$ cat src/rtl/alu_pkg.sv
// Shared opcode constants and controller state encoding for the shared ALU and its scheduler.
package alu_pkg;

  localparam int unsigned ALU_OP_W = 4;

  localparam logic [ALU_OP_W-1:0] OP_ADD = 4'b0000;
  localparam logic [ALU_OP_W-1:0] OP_SUB = 4'b0001;

  typedef enum logic [1:0] {
    ST_IDLE = 2'b00,
    ST_EXEC = 2'b01,
    ST_RESP = 2'b10
  } share_state_e;

  function automatic logic op_supported(input logic [ALU_OP_W-1:0] op);
    return (op == OP_ADD) || (op == OP_SUB);
  endfunction

endpackage

$ cat src/rtl/alu_share_ctrl_if.sv
// One client channel of the shared-ALU scheduler: request handshake plus response handshake.
interface alu_share_ctrl_if #(
  parameter int unsigned WIDTH = 32
);
  import alu_pkg::*;

  logic                req_valid;
  logic                req_ready;
  logic [WIDTH-1:0]    req_a;
  logic [WIDTH-1:0]    req_b;
  logic [ALU_OP_W-1:0] req_op;
  logic                rsp_valid;
  logic                rsp_ready;
  logic [WIDTH-1:0]    rsp_result;
  logic                rsp_zero;
  logic                rsp_err;

  modport master (
    output req_valid, req_a, req_b, req_op, rsp_ready,
    input  req_ready, rsp_valid, rsp_result, rsp_zero, rsp_err
  );

  modport slave (
    input  req_valid, req_a, req_b, req_op, rsp_ready,
    output req_ready, rsp_valid, rsp_result, rsp_zero, rsp_err
  );

endinterface

$ cat src/rtl/alu_share_ctrl_rr_arbiter2.sv
// Two-way round-robin arbiter; last_grant advances only when the caller signals a transfer.
module rr_arbiter2 (
  input  logic       clk,
  input  logic       rst,
  input  logic [1:0] req,
  input  logic       update,
  output logic [1:0] gnt_c
);

  logic last_grant;

  // Reset to 1 so requester 0 takes the first tie.
  always_ff @(posedge clk) begin
    if (rst) begin
      last_grant <= 1'b1;
    end else if (update) begin
      last_grant <= gnt_c[1];
    end
  end

  always_comb begin
    gnt_c = req;
    if (req == 2'b11) begin
      gnt_c = last_grant ? 2'b01 : 2'b10;
    end
  end

endmodule

$ cat src/rtl/alu_share_ctrl.sv
// Schedules two clients onto one combinational ALU: accept, execute for one cycle, hold response.
module alu_share_ctrl
  import alu_pkg::*;
#(
  parameter int unsigned WIDTH = 32
) (
  input  logic                clk,
  input  logic                rst,
  alu_share_ctrl_if.slave     port0,
  alu_share_ctrl_if.slave     port1,
  output logic [WIDTH-1:0]    alu_operand_a,
  output logic [WIDTH-1:0]    alu_operand_b,
  output logic [ALU_OP_W-1:0] alu_op,
  input  logic [WIDTH-1:0]    alu_result,
  input  logic                alu_zero
);

  share_state_e state, state_nxt;

  logic [1:0]            req_vec, rsp_rdy, gnt_c, rdy_c;
  logic                  xfer_c;
  logic                  gidx;
  logic                  unsup_q;
  logic [1:0][WIDTH-1:0] res_q;
  logic [1:0]            zero_q, err_q, rsp_valid_q;
  logic [WIDTH-1:0]      win_a, win_b;
  logic [ALU_OP_W-1:0]   win_op;

  assign req_vec = {port1.req_valid, port0.req_valid};
  assign rsp_rdy = {port1.rsp_ready, port0.rsp_ready};
  assign win_a   = gnt_c[1] ? port1.req_a  : port0.req_a;
  assign win_b   = gnt_c[1] ? port1.req_b  : port0.req_b;
  assign win_op  = gnt_c[1] ? port1.req_op : port0.req_op;

  rr_arbiter2 u_arb (
    .clk    (clk),
    .rst    (rst),
    .req    (req_vec),
    .update (xfer_c),
    .gnt_c  (gnt_c)
  );

  always_ff @(posedge clk) begin
    if (rst) state <= ST_IDLE;
    else     state <= state_nxt;
  end

  always_comb begin
    state_nxt = state;
    rdy_c     = 2'b00;
    xfer_c    = 1'b0;
    case (state)
      ST_IDLE: begin
        if (!rst) rdy_c = gnt_c;
        xfer_c = |(rdy_c & req_vec);
        if (xfer_c) state_nxt = ST_EXEC;
      end
      ST_EXEC: state_nxt = ST_RESP;
      ST_RESP: if (rsp_rdy[gidx]) state_nxt = ST_IDLE;
      default: state_nxt = ST_IDLE;
    endcase
  end

  // ALU inputs are loaded only for the single EXEC cycle of a supported op, else 0/0/ADD.
  always_ff @(posedge clk) begin
    if (rst) begin
      alu_operand_a <= '0;
      alu_operand_b <= '0;
      alu_op        <= OP_ADD;
      gidx          <= 1'b0;
      unsup_q       <= 1'b0;
      res_q         <= '0;
      zero_q        <= 2'b00;
      err_q         <= 2'b00;
      rsp_valid_q   <= 2'b00;
    end else begin
      alu_operand_a <= '0;
      alu_operand_b <= '0;
      alu_op        <= OP_ADD;
      if (xfer_c) begin
        gidx    <= gnt_c[1];
        unsup_q <= !op_supported(win_op);
        if (op_supported(win_op)) begin
          alu_operand_a <= win_a;
          alu_operand_b <= win_b;
          alu_op        <= win_op;
        end
      end
      if (state == ST_EXEC) begin
        res_q[gidx]       <= unsup_q ? '0 : alu_result;
        zero_q[gidx]      <= !unsup_q && alu_zero;
        err_q[gidx]       <= unsup_q;
        rsp_valid_q[gidx] <= 1'b1;
      end
      if ((state == ST_RESP) && rsp_rdy[gidx]) begin
        rsp_valid_q[gidx] <= 1'b0;
      end
    end
  end

  assign port0.req_ready  = rdy_c[0];
  assign port1.req_ready  = rdy_c[1];
  assign port0.rsp_valid  = rsp_valid_q[0];
  assign port1.rsp_valid  = rsp_valid_q[1];
  assign port0.rsp_result = res_q[0];
  assign port1.rsp_result = res_q[1];
  assign port0.rsp_zero   = zero_q[0];
  assign port1.rsp_zero   = zero_q[1];
  assign port0.rsp_err    = err_q[0];
  assign port1.rsp_err    = err_q[1];

endmodule

$ cat src/flat_wrapper.sv
// flat-port wrapper written by rule: the top's interface ports become plain ports
module alu_share_ctrl_flat import alu_pkg::*;
#(
  parameter int unsigned WIDTH = 32
)
  (clk, rst, alu_operand_a, alu_operand_b, alu_op, alu_result, alu_zero, port0_req_valid, port0_req_a, port0_req_b, port0_req_op, port0_rsp_ready, port0_req_ready, port0_rsp_valid, port0_rsp_result, port0_rsp_zero, port0_rsp_err, port1_req_valid, port1_req_a, port1_req_b, port1_req_op, port1_rsp_ready, port1_req_ready, port1_rsp_valid, port1_rsp_result, port1_rsp_zero, port1_rsp_err);
  alu_share_ctrl_if #(.WIDTH(WIDTH)) port0_i ();
  alu_share_ctrl_if #(.WIDTH(WIDTH)) port1_i ();
  input  logic clk;
  input  logic rst;
  output logic [WIDTH-1:0] alu_operand_a;
  output logic [WIDTH-1:0] alu_operand_b;
  output logic [ALU_OP_W-1:0] alu_op;
  input  logic [WIDTH-1:0] alu_result;
  input  logic alu_zero;
  input wire logic [$bits(port0_i.req_valid)-1:0] port0_req_valid;
  input wire logic [$bits(port0_i.req_a)-1:0] port0_req_a;
  input wire logic [$bits(port0_i.req_b)-1:0] port0_req_b;
  input wire logic [$bits(port0_i.req_op)-1:0] port0_req_op;
  input wire logic [$bits(port0_i.rsp_ready)-1:0] port0_rsp_ready;
  output wire logic [$bits(port0_i.req_ready)-1:0] port0_req_ready;
  output wire logic [$bits(port0_i.rsp_valid)-1:0] port0_rsp_valid;
  output wire logic [$bits(port0_i.rsp_result)-1:0] port0_rsp_result;
  output wire logic [$bits(port0_i.rsp_zero)-1:0] port0_rsp_zero;
  output wire logic [$bits(port0_i.rsp_err)-1:0] port0_rsp_err;
  input wire logic [$bits(port1_i.req_valid)-1:0] port1_req_valid;
  input wire logic [$bits(port1_i.req_a)-1:0] port1_req_a;
  input wire logic [$bits(port1_i.req_b)-1:0] port1_req_b;
  input wire logic [$bits(port1_i.req_op)-1:0] port1_req_op;
  input wire logic [$bits(port1_i.rsp_ready)-1:0] port1_rsp_ready;
  output wire logic [$bits(port1_i.req_ready)-1:0] port1_req_ready;
  output wire logic [$bits(port1_i.rsp_valid)-1:0] port1_rsp_valid;
  output wire logic [$bits(port1_i.rsp_result)-1:0] port1_rsp_result;
  output wire logic [$bits(port1_i.rsp_zero)-1:0] port1_rsp_zero;
  output wire logic [$bits(port1_i.rsp_err)-1:0] port1_rsp_err;
  assign port0_i.req_valid = port0_req_valid;
  assign port0_i.req_a = port0_req_a;
  assign port0_i.req_b = port0_req_b;
  assign port0_i.req_op = port0_req_op;
  assign port0_i.rsp_ready = port0_rsp_ready;
  assign port0_req_ready = port0_i.req_ready;
  assign port0_rsp_valid = port0_i.rsp_valid;
  assign port0_rsp_result = port0_i.rsp_result;
  assign port0_rsp_zero = port0_i.rsp_zero;
  assign port0_rsp_err = port0_i.rsp_err;
  assign port1_i.req_valid = port1_req_valid;
  assign port1_i.req_a = port1_req_a;
  assign port1_i.req_b = port1_req_b;
  assign port1_i.req_op = port1_req_op;
  assign port1_i.rsp_ready = port1_rsp_ready;
  assign port1_req_ready = port1_i.req_ready;
  assign port1_rsp_valid = port1_i.rsp_valid;
  assign port1_rsp_result = port1_i.rsp_result;
  assign port1_rsp_zero = port1_i.rsp_zero;
  assign port1_rsp_err = port1_i.rsp_err;
  alu_share_ctrl #(.WIDTH(WIDTH)) u_core (.clk(clk), .rst(rst), .port0(port0_i), .port1(port1_i), .alu_operand_a(alu_operand_a), .alu_operand_b(alu_operand_b), .alu_op(alu_op), .alu_result(alu_result), .alu_zero(alu_zero));
endmodule
$ cat config.mk
export PLATFORM = ihp-sg13g2
export DESIGN_NAME = alu_share_ctrl_flat
export DESIGN_NICKNAME = d
export VERILOG_FILES = /design/src/rtl/alu_pkg.sv /design/src/rtl/alu_share_ctrl_if.sv /design/src/rtl/alu_share_ctrl_rr_arbiter2.sv /design/src/rtl/alu_share_ctrl.sv /design/src/flat_wrapper.sv
export SDC_FILE = /design/constraint.sdc
export NUM_CORES = 1
export LEC_CHECK = 0
export BUFFER_PORTS_ARGS = -buffer_cell sg13g2_buf_4
export CAP_MARGIN = 15
export CORE_UTILIZATION = 45
export DETAILED_ROUTE_END_ITERATION = 8
export PLACE_DENSITY = 0.77
export SLEW_MARGIN = 10
export SYNTH_ARGS = -nofsm -noshare
export SYNTH_HDL_FRONTEND = slang
export SYNTH_SLANG_ARGS = --single-unit
$ cat constraint.sdc
create_clock -name clk -period 1.4 [get_ports clk]
set_input_delay 0.28 -clock clk [delete_from_list [all_inputs] [get_ports clk]]
set_output_delay 0.28 -clock clk [all_outputs]
set_load 0.02 [all_outputs]
==> results of run 1 <==
report_power, final:
group	internal (mW)	switching (mW)
logic	0.474	0.445
clock network	3.42	1.45
registers	5.69	0.0488
total	9.58	1.94
metal layers:
layer | vias to the layer above | GRT usage (%) | share of wire [%]
Metal5 | - | 0 | 0
Metal4 | 0 | 0.0347 | 1.7
Metal3 | 77 | 18.1 | 48
Metal2 | 2491 | 25.7 | 50
Metal1 | 3085 | - | -
worst max-delay path, stage by stage, from the launching register on:
cell,delay (ps)
dfrbpq_2,220
nor3_2,150
and3_1,160
buf_4,110
sequential cells by signal, summed over array words and instances, names as in the netlist:
name	count
u_core.zero_q	2
u_core.alu_op	4
u_core.err_q	2
u_core.state	2
u_core.unsup_q	1
u_core.alu_operand_b	32
u_core.gidx	1
u_core.alu_operand_a	32
u_core.rsp_valid_q	2
u_core.port0.rsp_result	32
u_core.port1.rsp_result	32
u_core.u_arb.last_grant	1
what timing repair did:
action                     CTS  global route
hold endpoints to repair     0             0
setup endpoints to repair    0             1
resized for setup            0             2
final cells by class:
type / instances / share of cell area [%]
clock buffers: 49 / 8.14
clock inverters: 15 / 0.442
inverters: 3 / 0.0884
multi-input cells: 406 / 19.3
flip-flops and latches: 143 / 37.9
tie cells: 146 / 5.74
repair buffers: 390 / 28.4
cell usage after synthesis (all sizes together), types with 3 or more instances:
cell type / instances / area, um^2
and3: 3 / 38.1
dfrbpq: 143 / 7010
nor2b: 35 / 318
buf: 56 / 920
inv: 3 / 16.3
a22oi: 66 / 716
nand2: 142 / 1040
a21oi: 73 / 668
o21ai: 3 / 27.2
nand2b: 5 / 50.8
nor2: 68 / 570
through the flow:
stage | utilization [%] | hold slack, ps | area, um^2 | setup WS (ps) | cells
after floorplan | - | 330 | 12600 | 440 | 754
after global placement | 68.3 | 289 | 16900 | 189 | 1087
after detailed placement | 68.4 | 293 | 16900 | 127 | 1088
after CTS | 74.8 | 46.1 | 18500 | 43.9 | 1152
after global routing | 74.8 | 38.9 | 18500 | 34.1 | 1152
final | 74.8 | 59.2 | 18500 | 110 | 1152
how the worst max path moves through the flow:
stage	to	slack [ps]
floorplan	u_core.alu_operand_a[24]	440
global placement	u_core.alu_operand_a[12]	190
detailed placement	u_core.alu_operand_a[12]	130
CTS	port0_req_ready	40
global route	port0_req_ready	30
finish	port0_req_ready	110
logic make-up (layout without fill, tap and decap cells):
| group | Yosys count | after routing | share of synthesized area (%) |
|---|---|---|---|
| AOI/OAI and AO/OA | 144 | 144 | 12.5 |
| buffers and inverters | 59 | 457 | 8.13 |
| DFF | 143 | 143 | 60.8 |
| other | 2 | 146 | 0.126 |
| and+or+nand+nor | 262 | 262 | 18.4 |
==> results.yml, run 1 <==
outcome:
  status: "complete, but fails checks"
  violations: "max-fanout violations"
place:
  io_buffer_count: 314
  hpwl_um: 25300
  gp_congestion: 0.639
clock_tree:
  clock_tree.root_cell: "buf_8"
  h-tree-depth: 5
  clk_latency_ps: 380
  cts.reportedPaths.clkPinSlew_ps: 30
  cts_buffers: 49
  cts_buffer_depth: 3
  cts_tree: "built"
  cts_hold_buf: 0
  post-cts-setup-buffers: 0
  numClockSinks: 143
finish:
  final_common_cell: "buf_4"
  layout_common_cells: "buf_4 (316), tiehi (143), dfrbpq_1 (141)"
  synthToLayoutAreaGrowth_pct: 60.3
  final_layout_size_suffix_gt1_share_pct: 35.5
  area.sequential_um2: 7010
  antenna_cells: 0
  multi_input_area_um2: 3570
  fill_cells: 1058
  final_nets: 1314
global_route:
  grt.overflow.total: 0
  antenna_found_initial: 0
  grt_pass1_wl_um: 45900
  track_usage_pct: 10.8
  grt_max_degree: 17
  grt_pass1_vias: 6218
setup_path:
  arrival_ps: 1010
  critPathKind: "reg2out"
  crit_start: "u_core.state[1]"
  start_kind: "register"
  worstPathRequired_ps: 1120
  r2r-end: "u_core.port1.rsp_result[8]"
  crit_fanout: 8
  worst_setup_path_end_kind: "output pin"
  r2r_cells: 6
  r2r_start: "u_core.state[0]"
  reg2reg_slack_ps: 280
synthesis:
  ys.flop_type: "dfrbpq_1"
  ys_warn_count: 1
  ys_seq_area_share_pct: 60.8
  syn_inst: 610
  avgSynthCellArea_um2: 18.9
  syn_area_um2: 11500
  ys_ff_latch: 143
  ys_types: 27
routing:
  drcViolationCount: 0
  metal3_length_um: 14600
  via_count: 5653
  dr_wl_metal4_um: 522
  antenna_left: 0
  first_pass_iters: 5
  drt_iter0_drc: 225
  viasPerCell: 4.91
  drt-metal2-wl_um: 15400
  wl_per_cell_um: 26.5
  wl_um: 30500
run:
  maxCapViolations: 0
sta:
  drv_slew: 0
  slew_headroom_pct: 91.2
  fin_crit_sh_pct: 92.2
  drv_fanout: 1
  period_minus_slack_ps: 1290
  fmax_mhz: 775
  setup_viol: 0
  finalHoldViolCount: 0
  clock_skew_ps: 12.5
  rsz0062_at_grt: "no"
  worstMarginPinSlew_ps: 221
  finalSetupTns_ps: 0
floorplan:
  die_h_um: 195
  top_level_ports: 315
  die_area_um2: 38000
  start_util_pct: 46.7
  num_rows: 41
  core_region_area_um2: 24700
  taps: 0
  die_w_um: 195
power_and_ir_drop:
  power_mw: 11.5
  ir_drop_mv: 9.91
  p_per_area_nw_per_um2: 624
  leakage_nw: 562
min_path:
  hp-class: "in2reg"
  holdPathEnd: "u_core.port1.rsp_result[31]"
  min-delay-start: "rst"
  holdPathStages: 2
Power figures use the tool's default switching activity.
==> run 2: changes to the inputs <==
==> constraint.sdc (replaced) <==
create_clock -name clk -period 1.5 [get_ports clk]
set_input_delay 0.3 -clock clk [delete_from_list [all_inputs] [get_ports clk]]
set_output_delay 0.3 -clock clk [all_outputs]
set_load 0.02 [all_outputs]
==> run 2 against run 1 <==
The run still ends with max-fanout violations unresolved; via count is essentially flat; combinational power shrank 7.6%; sequential power shrank 6.8%.
==> results.yml, run 2 (synthesis gave the netlist of run 1 again) <==
outcome:
  status: "complete, but fails checks"
  violations: "max-fanout violations"
power_and_ir_drop:
  leakage_nw: 554
  ir_drop_mv: 14.5
  p_per_area_nw_per_um2: 581
setup_path:
  r2r-end: "u_core.port0.rsp_result[15]"
  worst_setup_path_end_kind: "output pin"
  cp_slowest_cell: "dfrbpq_1"
  critPathKind: "reg2out"
  start_kind: "register"
  path_cells: "nor3_2, and3_1, buf_4"
  arrival_ps: 1030
  slowest_delay_ps: 240
  path_buf_inv: 1
  worstPathRequired_ps: 1200
  reg2reg_slack_ps: 340
  r2r_cells: 5
  crit_family: "simple AND/OR/NAND/NOR gates"
  crit_fanout: 8
  r2r_start: "u_core.state[1]"
global_route:
  grt_max_degree: 17
  grt_pass1_wl_um: 44700
  grt_pass1_vias: 6269
  track_usage_pct: 10.5
  grt.overflow.total: 0
  antenna_found_initial: 0
run:
  maxCapViolations: 0
clock_tree:
  post-cts-setup-buffers: 0
  ctsResizeCount: 0
  clock_tree.root_cell: "buf_8"
  cts.reportedPaths.clkPinSlew_ps: 20
  cts_buffer_depth: 3
  numClockSinks: 143
  h-tree-depth: 5
  cts_hold_buf: 0
  cts_buffers: 49
  cts_tree: "built"
  clk_latency_ps: 370
sta:
  fmax_mhz: 752
  fin_crit_sh_pct: 88.6
  rsz0062_at_grt: "no"
  drv_fanout: 1
  worstMarginPinSlew_ps: 231
  period_minus_slack_ps: 1330
  slew_headroom_pct: 90.8
  drv_slew: 0
  finalSetupTns_ps: 0
  finalHoldViolCount: 0
  setup_viol: 0
  clock_skew_ps: 5.47
routing:
  drcViolationCount: 0
  first_pass_iters: 4
  wl_um: 29900
  antenna_left: 0
  dr_wl_metal4_um: 497
  via_count: 5650
  wl_per_cell_um: 26.0
  drt-metal2-wl_um: 14800
  drt_iter0_drc: 248
  metal3_length_um: 14700
  viasPerCell: 4.91
min_path:
  min-delay-start: "rst"
  hp-class: "in2reg"
  holdPathStages: 2
  holdPathEnd: "u_core.state[1]"
floorplan:
  num_rows: 41
  top_level_ports: 315
  die_w_um: 195
  die_h_um: 195
  die_area_um2: 38000
  start_util_pct: 46.7
  taps: 0
  core_region_area_um2: 24700
place:
  placed_cells: 1086
  gp_congestion: 0.631
  hpwl_um: 24600
  io_buffer_count: 314
finish:
  layout_common_cells: "buf_4 (317), dfrbpq_1 (143), tiehi (143)"
  final_common_cell: "buf_4"
  fin_cells: 1150
  antenna_cells: 0
  final_layout_size_suffix_gt1_share_pct: 35.2
  synthToLayoutAreaGrowth_pct: 60.2
  final_nets: 1312
-- run 2: changes by cell type in the layout (fill, tap and decap cells not counted) --
cell      change
dfrbpq_1      +2
buf_4         +1
buf_2         -3
dfrbpq_2      -2
-- run 2: power by group --
part	internal, mW	switching [mW]
Combinational	0.435	0.416
Clock	3.19	1.34
Sequential	5.31	0.0442
-- run 2: metal layers --
layer,part of all wire [%],track usage [%],vias up
Metal5,0,0,-
Metal2,49,24.2,2505
Metal1,-,-,3088
Metal3,49,18.2,57
Metal4,1.7,0,0
-- run 2: how the worst max path moves through the flow --
| stage | start | endpoint | cells past startpoint |
|---|---|---|---|
| after floorplan | port1_req_op[2] | u_core.alu_operand_a[24] | 7 |
| after global placement | port0_req_valid | u_core.alu_operand_a[12] | 7 |
| after detailed placement | port0_req_op[2] | u_core.alu_operand_a[7] | 7 |
| after CTS | u_core.state[1] | port1_req_ready | 3 |
| after global routing | u_core.state[1] | port1_req_ready | 3 |
| final | u_core.state[1] | port1_req_ready | 3 |
-- run 2: metrics by stage --
stage / power, mW / cell area [um^2] / utilization (%) / setup slack, ps / hold WS, ps
finish: 10.7 / 18500 / 74.7 / 171 / 107
global route: 11.0 / 18500 / 74.7 / 112 / 90.9
CTS: 10.8 / 18500 / 74.7 / 152 / 89.1
detailed placement: 6.24 / 16900 / 68.3 / 245 / 292
global placement: 6.23 / 16900 / 68.3 / 288 / 290
floorplan: 5.83 / 12600 / - / 520 / 330
-- run 2: final cells by class --
cell class | instances | area, um^2
repair buffers | 388 | 5230
flip-flops and latches | 143 | 7010
inverters | 3 | 16.3
clock inverters | 15 | 81.6
fillers | 1094 | 6240
multi-input cells | 406 | 3570
tie cells | 146 | 1060
clock buffers | 49 | 1500
